The PDK used here is ASAP7 with modified .lib files: the timing, capacitance and power values were changed, while the .lef, .gds and wire RC files are unchanged. All results below are for the modified .lib, and differ from what the original PDK gives.

<file path="src/rtl/operand_fetch.sv">
// Operand fetch: register file with write bypass, operand B select and the ID/EX
// pipeline register under a valid/ready handshake with stall and flush.
module operand_fetch #(
  parameter int unsigned DATA_W = 32,
  parameter int unsigned ADDR_W = 5,
  parameter int unsigned IMM_W  = 16
) (
  input  logic              clk,
  input  logic              rst_n,
  input  logic              id_valid,
  output logic              id_ready,
  input  logic [ADDR_W-1:0] id_rs,
  input  logic [ADDR_W-1:0] id_rt,
  input  logic [IMM_W-1:0]  id_imm,
  input  logic              id_alusrc,
  input  logic              id_immsign,
  input  logic [3:0]        id_aluop,
  input  logic [ADDR_W-1:0] id_rd,
  input  logic              id_regwrite,
  input  logic              flush,
  input  logic              wb_we,
  input  logic [ADDR_W-1:0] wb_addr,
  input  logic [DATA_W-1:0] wb_data,
  input  logic              ex_ready,
  output logic              ex_valid,
  output logic [DATA_W-1:0] ex_a,
  output logic [DATA_W-1:0] ex_b,
  output logic [3:0]        ex_aluop,
  output logic [ADDR_W-1:0] ex_rd,
  output logic              ex_regwrite
);

  localparam int unsigned NREGS = 2 ** ADDR_W;

  logic [DATA_W-1:0] regs_q [NREGS];

  logic [DATA_W-1:0] opa, rt_val, opb, imm_ext;
  logic              accept;

  logic              ex_valid_q, ex_valid_d;
  logic [DATA_W-1:0] ex_a_q, ex_a_d;
  logic [DATA_W-1:0] ex_b_q, ex_b_d;
  logic [3:0]        ex_aluop_q, ex_aluop_d;
  logic [ADDR_W-1:0] ex_rd_q, ex_rd_d;
  logic              ex_regwrite_q, ex_regwrite_d;

  // Register file write port; r0 is never written so it stays zero.
  always_ff @(posedge clk or negedge rst_n) begin
    if (!rst_n) begin
      for (int i = 0; i < NREGS; i++) begin
        regs_q[i] <= '0;
      end
    end else if (wb_we && (wb_addr != '0)) begin
      regs_q[wb_addr] <= wb_data;
    end
  end

  assign imm_ext = {{(DATA_W - IMM_W){id_immsign & id_imm[IMM_W-1]}}, id_imm};

  // Combinational reads with same-cycle writeback bypass; r0 reads zero.
  always_comb begin
    opa    = '0;
    rt_val = '0;
    if (id_rs != '0) begin
      opa = (wb_we && (wb_addr == id_rs)) ? wb_data : regs_q[id_rs];
    end
    if (id_rt != '0) begin
      rt_val = (wb_we && (wb_addr == id_rt)) ? wb_data : regs_q[id_rt];
    end
    opb = id_alusrc ? imm_ext : rt_val;
  end

  assign id_ready = ~ex_valid_q | ex_ready;
  assign accept   = id_valid & id_ready & ~flush;

  // Pipeline register next state: flush beats accept beats drain; otherwise hold.
  always_comb begin
    ex_valid_d    = ex_valid_q;
    ex_a_d        = ex_a_q;
    ex_b_d        = ex_b_q;
    ex_aluop_d    = ex_aluop_q;
    ex_rd_d       = ex_rd_q;
    ex_regwrite_d = ex_regwrite_q;
    if (flush) begin
      ex_valid_d = 1'b0;
    end else if (accept) begin
      ex_valid_d    = 1'b1;
      ex_a_d        = opa;
      ex_b_d        = opb;
      ex_aluop_d    = id_aluop;
      ex_rd_d       = id_rd;
      ex_regwrite_d = id_regwrite;
    end else if (ex_ready) begin
      ex_valid_d = 1'b0;
    end
  end

  // ID/EX state register.
  always_ff @(posedge clk or negedge rst_n) begin
    if (!rst_n) begin
      ex_valid_q    <= 1'b0;
      ex_a_q        <= '0;
      ex_b_q        <= '0;
      ex_aluop_q    <= '0;
      ex_rd_q       <= '0;
      ex_regwrite_q <= 1'b0;
    end else begin
      ex_valid_q    <= ex_valid_d;
      ex_a_q        <= ex_a_d;
      ex_b_q        <= ex_b_d;
      ex_aluop_q    <= ex_aluop_d;
      ex_rd_q       <= ex_rd_d;
      ex_regwrite_q <= ex_regwrite_d;
    end
  end

  assign ex_valid    = ex_valid_q;
  assign ex_a        = ex_a_q;
  assign ex_b        = ex_b_q;
  assign ex_aluop    = ex_aluop_q;
  assign ex_rd       = ex_rd_q;
  assign ex_regwrite = ex_regwrite_q;

endmodule

</file>
<file path="config.mk">
export PLATFORM = asap7
export DESIGN_NAME = operand_fetch
export DESIGN_NICKNAME = d
export VERILOG_FILES = /design/src/rtl/operand_fetch.sv
export SDC_FILE = /design/constraint.sdc
export NUM_CORES = 2
export LEC_CHECK = 0
export BC_NLDM_LIB_FILES = /design/modified/asap7sc7p5t_AO_RVT_FF_nldm_211120.lib /design/modified/asap7sc7p5t_INVBUF_RVT_FF_nldm_220122.lib /design/modified/asap7sc7p5t_OA_RVT_FF_nldm_211120.lib /design/modified/asap7sc7p5t_SIMPLE_RVT_FF_nldm_211120.lib /design/modified/asap7sc7p5t_SEQ_RVT_FF_nldm_220123.lib
export CORE_MARGIN = 1
export CORE_UTILIZATION = 64
export CORNER = BC
export DETAILED_ROUTE_END_ITERATION = 10
export DONT_BUFFER_PORTS = 1
export PLACE_DENSITY_LB_ADDON = 0.08
export RECOVER_POWER = 25
export SKIP_CTS_REPAIR_TIMING = 1
export SYNTH_ARGS = -nofsm -noshare
export SYNTH_HDL_FRONTEND = slang
export SYNTH_SLANG_ARGS = --single-unit
</file>
<file path="constraint.sdc">
# times in ps, capacitances in fF
create_clock -name clk -period 330 [get_ports clk]
set_input_delay 99 -clock clk [delete_from_list [all_inputs] [get_ports clk]]
set_output_delay 99 -clock clk [all_outputs]
set_load 5 [all_outputs]
</file>
<file path="asap7_excerpts/config.mk">
# From asap7/config.mk (excerpt)
# A value set with ?= is a default, which the design's own settings replace.
export DONT_USE_CELLS          = *x1p*_ASAP7* *xp*_ASAP7*
export DONT_USE_CELLS          += SDF* ICG*
export IO_PLACER_H             ?= M4
export IO_PLACER_V             ?= M5
export MIN_ROUTING_LAYER       ?= M2
export MIN_CLK_ROUTING_LAYER   ?= M4
export MAX_ROUTING_LAYER       ?= M7
</file>
<file path="asap7_excerpts/tech.lef">
# From asap7/lef/asap7_tech_1x_201209.lef (excerpt)
LAYER M2
  TYPE ROUTING ;
  DIRECTION HORIZONTAL ;
  WIDTH 0.018 ;
  PITCH 0.045 0.036 ;
END M2
LAYER M3
  TYPE ROUTING ;
  DIRECTION VERTICAL ;
  PITCH 0.036 ;
  WIDTH 0.018 ;
END M3
LAYER M4
  TYPE ROUTING ;
  DIRECTION HORIZONTAL ;
  PITCH 0.048 ;
  WIDTH 0.024 ;
END M4
LAYER M5
  TYPE ROUTING ;
  DIRECTION VERTICAL ;
  PITCH 0.048 ;
  WIDTH 0.024 ;
END M5
LAYER M6
  TYPE ROUTING ;
  DIRECTION HORIZONTAL ;
  PITCH 0.064 ;
  WIDTH 0.032 ;
END M6
LAYER M7
  TYPE ROUTING ;
  DIRECTION VERTICAL ;
  PITCH 0.064 ;
  WIDTH 0.032 ;
  TYPE ROUTING ;
  DIRECTION VERTICAL ;
END M7
# From asap7/lef/asap7sc7p5t_28_R_1x_220121a.lef (excerpt)
SITE asap7sc7p5t
  CLASS CORE ;
  SIZE 0.054 BY 0.270 ;
END asap7sc7p5t
</file>
<file path="asap7_excerpts/setRC.tcl">
# From asap7/setRC.tcl (excerpt)
# kohm/um and fF/um, for estimates until the routed wires are extracted.
set_layer_rc -layer M2 -resistance 4.62311E-02 -capacitance 1.84542E-01
set_layer_rc -layer M3 -resistance 3.63251E-02 -capacitance 1.53955E-01
set_layer_rc -layer M4 -resistance 2.03083E-02 -capacitance 1.89434E-01
set_layer_rc -layer M5 -resistance 1.93005E-02 -capacitance 1.71593E-01
set_layer_rc -layer M6 -resistance 1.18619E-02 -capacitance 1.76146E-01
set_layer_rc -layer M7 -resistance 1.25311E-02 -capacitance 1.47030E-01
set_wire_rc -signal -resistance 3.23151E-02 -capacitance 1.73323E-01
set_wire_rc -clock -resistance 5.13971E-02 -capacitance 1.44549E-01
</file>
<file path="asap7_excerpts/modified/cells.lib">
/* modified .lib (not the original values) */
/* Excerpt of the modified library that the flow read. It holds, for a selection of cell families,
   the type with the most total area after synthesis. Some cells of the worst setup path after
   layout are included. Some of that path's arcs have their delay table, with only the index points
   near the path's slews and loads. Where several tables fit an arc's edges, the slowest sets its
   delay; tables that set no delay on this path are left out. Further tables are examples, with
   their first few index points only. All files have the units and conditions of the first. Other
   cells, attributes and tables are omitted. */
/* /design/modified/asap7sc7p5t_AO_RVT_FF_nldm_211120.lib (modified) */
library (asap7sc7p5t_AO_RVT_FF_nldm_211120) {
  delay_model : table_lookup;
  capacitive_load_unit (1,ff);
  leakage_power_unit : "1pW";
  time_unit : "1ps";
  voltage_unit : "1V";
  nom_voltage : 0.77;
  lu_table_template (delay_template_7x7_x1) {
    variable_1 : input_net_transition;
    variable_2 : total_output_net_capacitance;
  }
  power_lut_template (power_template_7x7_x1) {
    variable_1 : input_transition_time;
    variable_2 : total_output_net_capacitance;
  }
  cell (AO21x1_ASAP7_75t_R) {
    area : 0.08748;
    leakage_power () {
      value : 125.483;
    }
    pin (Y) {
      direction : output;
      function : "(A1 * A2) + (B)";
      timing () {
        related_pin : "A1";
        timing_sense : positive_unate;
        timing_type : combinational;
        cell_rise (delay_template_7x7_x1) {
          index_1 ("5, 10");
          index_2 ("0.72, 1.44");
          values ( \
            "9.22912, 10.9317", \
            "9.88627, 11.5916" \
          );
        }
      }
      internal_power () {
        related_pin : "B";
        when : "(!A1 * !A2)";
        rise_power (power_template_7x7_x1) {
          index_1 ("5, 10, 20");
          index_2 ("0.72, 1.44, 2.88");
          values ( \
            "0.0996504, 0.104338, 0.108404", \
            "0.0948656, 0.0987232, 0.102931", \
            "0.092064, 0.0955608, 0.100005" \
          );
        }
      }
    }
    pin (A1) {
      direction : input;
      capacitance : 0.682009;
    }
    pin (A2) {
      direction : input;
      capacitance : 0.69759;
    }
    pin (B) {
      direction : input;
      capacitance : 0.697909;
    }
  }
}
/* /design/modified/asap7sc7p5t_INVBUF_RVT_FF_nldm_220122.lib (modified) */
library (asap7sc7p5t_INVBUF_RVT_FF_nldm_211120) {
  lu_table_template (delay_template_7x7_x1) {
    variable_1 : input_net_transition;
    variable_2 : total_output_net_capacitance;
  }
  cell (BUFx24_ASAP7_75t_R) {
    area : 0.4374;
    pin (Y) {
      direction : output;
      function : "A";
      timing () {
        related_pin : "A";
        timing_sense : positive_unate;
        timing_type : combinational;
        cell_fall (delay_template_7x7_x1) {
          index_1 ("5, 10, 20, 40, 80");
          index_2 ("23.04, 46.08, 92.16, 184.32");
          values ( \
            "17.6383, 21.1304, 27.3597, 39.0309", \
            "19.1479, 22.6409, 28.8738, 40.5439", \
            "21.9917, 25.4903, 31.7205, 43.3864", \
            "27.1754, 30.6965, 36.919, 48.6238", \
            "34.6164, 38.2715, 44.6695, 56.4345" \
          );
        }
      }
    }
    pin (A) {
      direction : input;
      capacitance : 2.34661;
    }
  }
  cell (BUFx2_ASAP7_75t_R) {
    area : 0.0729;
    leakage_power () {
      value : 167.869;
    }
    pin (Y) {
      direction : output;
      function : "A";
    }
    pin (A) {
      direction : input;
      capacitance : 0.519338;
    }
  }
  cell (INVx1_ASAP7_75t_R) {
    area : 0.04374;
    leakage_power () {
      value : 52.5121;
    }
    pin (Y) {
      direction : output;
      function : "!A";
      timing () {
        related_pin : "A";
        timing_sense : negative_unate;
        timing_type : combinational;
        cell_rise (delay_template_7x7_x1) {
          index_1 ("5, 10");
          index_2 ("0.72, 1.44, 2.88");
          values ( \
            "4.7877, 6.60815, 10.1729", \
            "6.15016, 8.15834, 11.707" \
          );
        }
      }
    }
    pin (A) {
      direction : input;
      capacitance : 0.55381;
    }
  }
}
/* /design/modified/asap7sc7p5t_OA_RVT_FF_nldm_211120.lib (modified) */
library (asap7sc7p5t_OA_RVT_FF_nldm_211120) {
  lu_table_template (delay_template_7x7_x1) {
    variable_1 : input_net_transition;
    variable_2 : total_output_net_capacitance;
  }
  power_lut_template (power_template_7x7_x1) {
    variable_1 : input_transition_time;
    variable_2 : total_output_net_capacitance;
  }
  cell (OA211x2_ASAP7_75t_R) {
    area : 0.11664;
    leakage_power () {
      value : 190.075;
    }
    pin (Y) {
      direction : output;
      function : "(A1 * B * C) + (A2 * B * C)";
      timing () {
        related_pin : "B";
        timing_sense : positive_unate;
        timing_type : combinational;
        when : "(A1 * A2 * C)";
        cell_fall (delay_template_7x7_x1) {
          index_1 ("5, 10, 20, 40, 80, 160, 320");
          index_2 ("1.44, 2.88");
          values ( \
            "27.3609, 30.4413", \
            "29.0553, 32.1322", \
            "32.402, 35.4832", \
            "39.8493, 42.896", \
            "52.0909, 55.3728", \
            "69.849, 73.5046", \
            "96.4056, 100.521" \
          );
        }
      }
      internal_power () {
        related_pin : "C";
        when : "(!A1 * A2 * B)";
        rise_power (power_template_7x7_x1) {
          index_1 ("5, 10");
          index_2 ("1.44, 2.88, 5.76");
          values ( \
            "0.195916, 0.201037, 0.20892", \
            "0.194099, 0.199047, 0.206998" \
          );
        }
      }
    }
    pin (A1) {
      direction : input;
      capacitance : 0.649399;
    }
    pin (A2) {
      direction : input;
      capacitance : 0.684503;
    }
    pin (B) {
      direction : input;
      capacitance : 0.52442;
    }
    pin (C) {
      direction : input;
      capacitance : 0.536713;
    }
  }
  cell (OA21x2_ASAP7_75t_R) {
    area : 0.10206;
    pin (Y) {
      direction : output;
      function : "(A1 * B) + (A2 * B)";
      timing () {
        related_pin : "A1";
        timing_sense : positive_unate;
        timing_type : combinational;
        cell_fall (delay_template_7x7_x1) {
          index_1 ("10, 20");
          index_2 ("1.44, 2.88");
          values ( \
            "19.3195, 21.9736", \
            "21.6725, 24.3184" \
          );
        }
      }
    }
    pin (A1) {
      direction : input;
      capacitance : 0.742028;
    }
    pin (A2) {
      direction : input;
      capacitance : 0.778188;
    }
    pin (B) {
      direction : input;
      capacitance : 0.763585;
    }
  }
  cell (OA222x2_ASAP7_75t_R) {
    area : 0.17496;
    pin (Y) {
      direction : output;
      function : "(A1 * B1 * C1) + (A1 * B1 * C2) + (A1 * B2 * C1) + (A1 * B2 * C2) + (A2 * B1 * C1) + (A2 * B1 * C2) + (A2 * B2 * C1) + (A2 * B2 * C2)";
      timing () {
        related_pin : "B2";
        timing_sense : positive_unate;
        timing_type : combinational;
        when : "(A1 * A2 * !B1 * !C1 * C2)";
        cell_fall (delay_template_7x7_x1) {
          index_1 ("10, 20");
          index_2 ("1.44, 2.88");
          values ( \
            "24.2122, 27.1831", \
            "26.7363, 29.708" \
          );
        }
      }
    }
    pin (A1) {
      direction : input;
      capacitance : 0.783418;
    }
    pin (A2) {
      direction : input;
      capacitance : 0.731233;
    }
    pin (B1) {
      direction : input;
      capacitance : 0.729754;
    }
    pin (B2) {
      direction : input;
      capacitance : 0.675096;
    }
    pin (C1) {
      direction : input;
      capacitance : 0.733966;
    }
    pin (C2) {
      direction : input;
      capacitance : 0.693899;
    }
  }
}
/* /design/modified/asap7sc7p5t_SIMPLE_RVT_FF_nldm_211120.lib (modified) */
library (asap7sc7p5t_SIMPLE_RVT_FF_nldm_250407) {
  lu_table_template (delay_template_7x7) {
    variable_1 : input_net_transition;
    variable_2 : total_output_net_capacitance;
  }
  cell (AND3x1_ASAP7_75t_R) {
    area : 0.08748;
    cell_leakage_power : 106.396;
    leakage_power () {
      value : 106.396;
    }
    pin (Y) {
      direction : output;
      function : "(A * B * C)";
      timing () {
        related_pin : "A";
        timing_sense : positive_unate;
        timing_type : combinational;
        cell_rise (delay_template_7x7) {
          index_1 ("5, 10, 20");
          index_2 ("0.72, 1.44");
          values ( \
            "9.62064, 11.1842", \
            "10.3876, 11.9425", \
            "11.908, 13.471" \
          );
        }
      }
    }
    pin (A) {
      direction : input;
      capacitance : 0.731721;
    }
    pin (B) {
      direction : input;
      capacitance : 0.685941;
    }
    pin (C) {
      direction : input;
      capacitance : 0.722867;
    }
  }
  cell (NAND2x1_ASAP7_75t_R) {
    area : 0.08748;
    cell_leakage_power : 174.524;
    leakage_power () {
      value : 174.524;
    }
    pin (Y) {
      direction : output;
      function : "(!A) + (!B)";
      timing () {
        related_pin : "A";
        timing_sense : negative_unate;
        timing_type : combinational;
        cell_rise (delay_template_7x7) {
          index_1 ("5, 10, 20");
          index_2 ("0.72, 1.44, 2.88");
          values ( \
            "7.52229, 9.46448, 13.2398", \
            "9.11216, 11.066, 14.867", \
            "11.9255, 14.2502, 18.2011" \
          );
        }
      }
    }
    pin (A) {
      direction : input;
      capacitance : 1.10056;
    }
    pin (B) {
      direction : input;
      capacitance : 1.10216;
    }
  }
  cell (NOR2x1_ASAP7_75t_R) {
    area : 0.08748;
    cell_leakage_power : 121.104;
    leakage_power () {
      value : 121.104;
    }
    pin (Y) {
      direction : output;
      function : "(!A * !B)";
      timing () {
        related_pin : "A";
        timing_sense : negative_unate;
        timing_type : combinational;
        cell_rise (delay_template_7x7) {
          index_1 ("5, 10, 20");
          index_2 ("0.72, 1.44");
          values ( \
            "7.00172, 8.95111", \
            "8.25938, 10.271", \
            "9.87965, 12.278" \
          );
        }
      }
    }
    pin (A) {
      direction : input;
      capacitance : 1.15481;
    }
    pin (B) {
      direction : input;
      capacitance : 1.17044;
    }
  }
  cell (OR3x1_ASAP7_75t_R) {
    area : 0.08748;
    cell_leakage_power : 174.008;
    leakage_power () {
      value : 174.008;
    }
    pin (Y) {
      direction : output;
      function : "(A) + (B) + (C)";
      timing () {
        related_pin : "C";
        timing_sense : positive_unate;
        timing_type : combinational;
        cell_fall (delay_template_7x7) {
          index_1 ("5, 10");
          index_2 ("0.72, 1.44");
          values ( \
            "15.4035, 17.4059", \
            "16.0934, 18.0949" \
          );
        }
      }
    }
    pin (A) {
      direction : input;
      capacitance : 0.712528;
    }
    pin (B) {
      direction : input;
      capacitance : 0.668374;
    }
    pin (C) {
      direction : input;
      capacitance : 0.704432;
    }
  }
  cell (TIEHIx1_ASAP7_75t_R) {
    area : 0.04374;
    cell_leakage_power : 2.04969;
    leakage_power () {
      value : 2.04969;
    }
    pin (H) {
      direction : output;
      function : "1";
    }
  }
  cell (XNOR2x2_ASAP7_75t_R) {
    area : 0.16038;
    cell_leakage_power : 412.155;
    leakage_power () {
      value : 412.155;
    }
    pin (Y) {
      direction : output;
      function : "(A * B) + (!A * !B)";
      timing () {
        related_pin : "A";
        timing_sense : non_unate;
        timing_type : combinational;
        cell_rise (delay_template_7x7) {
          index_1 ("5, 10");
          index_2 ("1.44, 2.88, 5.76");
          values ( \
            "16.5882, 18.4022, 21.6588", \
            "17.5126, 19.3308, 22.5842" \
          );
        }
      }
    }
    pin (A) {
      direction : input;
      capacitance : 0.963194;
    }
    pin (B) {
      direction : input;
      capacitance : 0.902763;
    }
  }
}
/* /design/modified/asap7sc7p5t_SEQ_RVT_FF_nldm_220123.lib (modified) */
library (asap7sc7p5t_SEQ_RVT_FF_nldm_220123) {
  lu_table_template (delay_template_7x7) {
    variable_1 : input_net_transition;
    variable_2 : total_output_net_capacitance;
  }
  power_lut_template (passive_power_template_7x1) {
    variable_1 : input_transition_time;
  }
  cell (DFFASRHQNx1_ASAP7_75t_R) {
    area : 0.37908;
    leakage_power () {
      value : 293.633;
    }
    pin (QN) {
      direction : output;
      function : "IQN";
      timing () {
        related_pin : "CLK";
        timing_sense : non_unate;
        timing_type : rising_edge;
        cell_rise (delay_template_7x7) {
          index_1 ("5, 10, 20");
          index_2 ("0.72, 1.44, 2.88");
          values ( \
            "38.0522, 41.6901, 47.6946", \
            "39.6128, 43.261, 49.2684", \
            "42.4018, 46.0505, 52.0573" \
          );
        }
      }
    }
    pin (CLK) {
      direction : input;
      capacitance : 0.442774;
      internal_power () {
        when : "(!D * !RESETN * !SETN * !QN)";
        rise_power (passive_power_template_7x1) {
          index_1 ("5, 10");
          values ( \
            "0.35457, 0.34944" \
          );
        }
      }
    }
    pin (D) {
      direction : input;
      capacitance : 0.548618;
    }
    pin (RESETN) {
      direction : input;
      capacitance : 0.70656;
    }
    pin (SETN) {
      direction : input;
      capacitance : 1.02472;
    }
    ff (IQN,IQNN) {
      clear : "!SETN";
      clocked_on : "CLK";
      next_state : "!D";
      preset : "!RESETN";
    }
  }
}
</file>
The following results are with the modified .lib, not the original.
# The excerpt's cells in the synthesized netlist
# synth_cells_by_type
cell,count,area_um2
DFFASRHQNx1,1067,404.478
AO21x1,1193,104.364
OA211x2,889,103.693
NOR2x1,1022,89.405
NAND2x1,913,79.869
BUFx2,703,51.249
OR3x1,302,26.419
INVx1,595,26.025
OA21x2,158,16.125
AND3x1,141,12.335
OA222x2,9,1.575
XNOR2x2,8,1.283
TIEHIx1,1,0.044
types not in the excerpt (21),461,50.593
all cells,7462,967.456

# Cell delays on the worst setup path of the routed design
# With extracted wires. A load is pins plus wire; the timer also models wire resistance, so a delay can differ from the table's value at that load.
# layout_path_start
kind,input port to flip-flop
port_arrival_ps,99.0
# layout_path_arcs
cell,arc,edge_in_out,input_wire_delay_ps,in_slew_ps,load_fF,cell_delay_ps
BUFx24,A to Y,fall to fall,7.4,23.4,65.36,22.2
BUFx24,A to Y,fall to fall,7.5,35.7,6.98,23.3
BUFx24,A to Y,fall to fall,2.7,10.9,6.62,16.7
BUFx24,A to Y,fall to fall,2.2,9.3,116.48,19.2
OA211x2,B to Y,fall to fall,89.4,280.6,0.83,88.2
OA21x2,A1 to Y,fall to fall,0.1,18.1,0.85,20.1
OR3x1,C to Y,fall to fall,0.1,7.1,0.62,15.4
OA211x2,B to Y,fall to fall,0.0,6.9,0.75,26.5
OA222x2,B2 to Y,fall to fall,0.1,11.6,0.66,23.0
# layout_capture
arrival_time_ps,463.1
required_time_ps,393.8
slack_ps,-69.3

The following results are with the modified .lib, not the original.
==> metrics.md <==
| Metric | Value |
|---|---|
| Status | `finished with violations` |
| Violated checks | `slew limit, setup timing` |
| CTS Buffer Depth | `3` |
| Fin. Hold Viols | `0` |
| Initial Utilization | `0.645` |
| Final total power | `15.7 mW` |
| Net Switching | `approximately 5.2 mW` |
| Post-Syn Area | `roughly 970 um^2` |
| Reg clk slew, reported paths | `17 ps` |
| M4 Wirelength | `5960 um` |
| Worst reg-to-reg setup slack | `94 ps` |
| CTS tree | `built` |
| Hold path start | `wb_data[23]` |
| Post-Synthesis Cells | `7462` |
| Die X | `40.9 um` |
| RR Startpoint | `ex_valid` |
| PwrDens | `15000 mW/mm^2` |
| DRT Pass-1 Iters | `4` |
| Row count | `143` |
| Peak VDD IR | `0.00787 V` |
| Static leakage | `1040 nW` |
| Total wire length | `around 29000 um` |
| Clock root buffer | `BUFx8` |
| Worst r2r dst | `ex_a[27]` |
| TritonCTS Buffers | `57` |
| Filler-free cell count of the finished design | `roughly 8600` |
| CP Launch Type | `primary input` |
| Fmax | `2500 MHz` |
| Final min period | `399 ps` |
| Crit end category | `register` |
| Gr ovfl total | `0` |
| #FFs+latches synth | `1067` |
| Post-synthesis average cell area | `0.130 um^2` |
| Cell Int Power | `10.4 mW` |
| M3 wire length | `14300 um` |
| Comb pwr share | `0.299` |
| HPWL Detailed | `18800 um` |
| DRC Markers | `0` |
| Nets | `a little over 8000` |
| Sw Ratio | `0.334` |
| Placed cells | `8503` |
| Area Growth Syn to Fin | `7.73%` |
| Worst reg-to-reg path cell count | `8` |
| Largest net degree at the start of global routing | `~190` |
| Post-DP Area | `0.00101 mm^2` |
| M2 wire length | `roughly 7900 um` |
| Die Span Y | `40.9 um` |
| Max FO, Critical Path | `117` |
| Clock group share of total power | `0.211` |
| Clk_skew | `12.6 ps` |
| Crit share post-route | `1.21` |
| # diodes | `0` |
| Worst-Skew Late Latency | `76 ps` |
| Tightest Pin Transition | `324 ps` |
| Seq pwr share | `0.490` |
| GPL Wtd Cong | `0.614` |
| Distinct cell type count after synthesis | `34` |
| DRT iter0 DRCs | `~2800` |
| Slew Limit Headroom | `-0.0128` |
| Core box area | `~0.0015 mm^2` |
| Max_cap viols | `0` |
| # IOs | `157` |
| CP arrival | `463 ps` |
| Slew Viols, Final | `5` |
| Port-buffer cells | `0` |
| H-tree depth | `2` |
| Vias in the first global route | `64100` |
| First-pass GRT wire length | `41100 um` |
| Routed length per instance | `3.41 um` |
| WP data required | `394 ps` |
| Hold Path Class | `primary input to register` |
| Design area | `0.00104 mm^2` |
| Full die area | `around 0.0017 mm^2` |
| Crit Path Class | `primary input to register` |
| Sink Count | `1067` |
| Cells on Worst Hold Path | `1` |
| Hold path endpoint | `regs_q[343]` |
| Crit path setup slack, layout | `-69.3 ps` |
| Via-per-instance ratio | `8.93` |
| Fraction of layout cells with a size suffix above 1 | `0.214` |
| Gr usage total | `0.203` |
| Detail Route Antenna Nets | `0` |
| Post-synthesis sequential area ratio | `0.418` |
| Synth warnings | `1` |
| Via count | `77000` |
| Endpoints failing setup | `7` |
==> cell usage after synthesis, drive strengths merged <==
| library cell | number | share of area |
|---|---|---|
| BUF | 750 | 0.058 |
| NOR2 | 1022 | 0.092 |
| AO32 | 22 | 0.0027 |
| OA21 | 158 | 0.017 |
| AOI211 | 2 | 0.00036 |
| OA211 | 889 | 0.11 |
| NOR3 | 1 | 0.00017 |
| XNOR2 | 8 | 0.0013 |
| AO21 | 1193 | 0.11 |
| OAI21 | 48 | 0.0058 |
| XOR2 | 2 | 0.00033 |
| OA33 | 7 | 0.0011 |
| AND4 | 9 | 0.00095 |
| DFFASRHQN | 1067 | 0.42 |
| OR2 | 41 | 0.0037 |
| AND2 | 120 | 0.011 |
| AND3 | 141 | 0.013 |
| TIEHI | 1 | 0.000045 |
| AOI21 | 11 | 0.0013 |
| AO221 | 66 | 0.0099 |
| OA22 | 11 | 0.0017 |
| NAND2 | 913 | 0.083 |
| AO33 | 17 | 0.0026 |
| OR3 | 302 | 0.027 |
| OR4 | 50 | 0.0053 |
| OR5 | 2 | 0.00024 |
| OAI22 | 4 | 0.00060 |
| INV | 596 | 0.027 |
| OA222 | 9 | 0.0016 |
==> worst max-delay path, stage by stage <==
cell and delay, ps:
BUFx24 22, BUFx24 23, BUFx24 17, BUFx24 19
OA211x2 88, OA21x2 20, OR3x1 15, OA211x2 27
OA222x2 23
==> area by class of cell <==
type | instances | area, um^2
Multi-Input combinational cell | 5048 | 482
Fill cell | 8047 | 457
Sequential cell | 1067 | 404
Timing Repair Buffer | 388 | 47.8
Tie cell | 1067 | 46.7
Inverter | 596 | 26.2
Clock buffer | 93 | 23.9
Tap cell | 358 | 10.4
Clock inverter | 10 | 1.08
==> worst max-delay path by stage <==
stage	from	to	cells past startpoint
after global placement	id_rt[0]	ex_b[30]	7
final	id_rt[0]	ex_b[19]	9
after global routing	id_rt[0]	ex_b[14]	11
after detailed placement	id_rt[0]	ex_b[30]	7
after floorplan	id_rt[0]	ex_b[25]	11
after CTS	id_rt[0]	ex_b[30]	7
==> stage by stage <==
stage / TNS (ps) / setup WS (ps) / hold WS (ps) / utilization
detailed placement: -1760 / -115 / 49.8 / 0.676
global route: -0.575 / -0.575 / 18.0 / 0.695
CTS: -184 / -40.7 / 11.0 / 0.693
global placement: -1705 / -119 / 49.9 / 0.676
finish: -206 / -69.3 / 20.8 / 0.695
floorplan: 0 / 48.9 / 48.6 / -
==> layout by cell type (no fill, tap or decap), types with 6 or more instances in the layout <==
cell type    count
BUFx2           27
AND3x1         141
AO21x1        1193
AO32x1          22
AOI21x1         11
INVx1          589
NOR2x2          11
OAI21x1         48
BUFx12          14
OA222x2          9
NAND2x1        913
AND4x1           9
OR2x2           41
NOR2x1        1011
BUFx3          206
BUFx8           18
BUFx24          11
BUFx6f         144
AO33x2          17
DFFASRHQNx1   1067
OR3x1          302
OR4x1           50
OA211x2        889
OA22x2          11
OA33x2           7
AND2x2         120
INVx3            6
XNOR2x2          8
BUFx16f         61
TIEHIx1       1067
OA21x2         158
AO221x1         66
==> power groups by stage <==
stage	Sequential, mW	Combinational, mW	Clock [mW]
2_1_floorplan	7.60	4.11	0
3_3_place_gp	7.72	4.50	0
3_5_place_dp	7.73	4.57	0
4_1_cts	7.65	4.59	3.28
5_1_grt	7.73	4.85	3.42
6_report	7.67	4.68	3.31
==> per-layer routing <==
| layer | GRT usage | vias up | share of wire |
|---|---|---|---|
| M7 | 0 | - | 0.00010 |
| M6 | 0.00174 | 2 | 0.0019 |
| M5 | 0.0481 | 35 | 0.039 |
| M4 | 0.0695 | 722 | 0.20 |
| M3 | 0.419 | 8496 | 0.49 |
| M2 | 0.462 | 42000 | 0.27 |
| M1 | - | 25700 | - |
==> registers in the layout (all words and copies together) (netlist names) <==
register     count
regs_q         992
ex_a            32
ex_b            32
ex_rd            5
ex_aluop         4
ex_regwrite      1
ex_valid         1
==> logic make-up (layout without fill, tap and decap cells) <==
kind of cell    count (synthesis)  after routing  synth area share
other cells                     1           1067         0.0000452
buf+inv                      1346           1087            0.0847
simple gates                 2601           2601             0.236
flops                        1067           1067             0.418
xor+xnor                       10             10           0.00166
compound gates               2437           2437             0.259
Note: power is estimated with default switching activity, not from simulation.
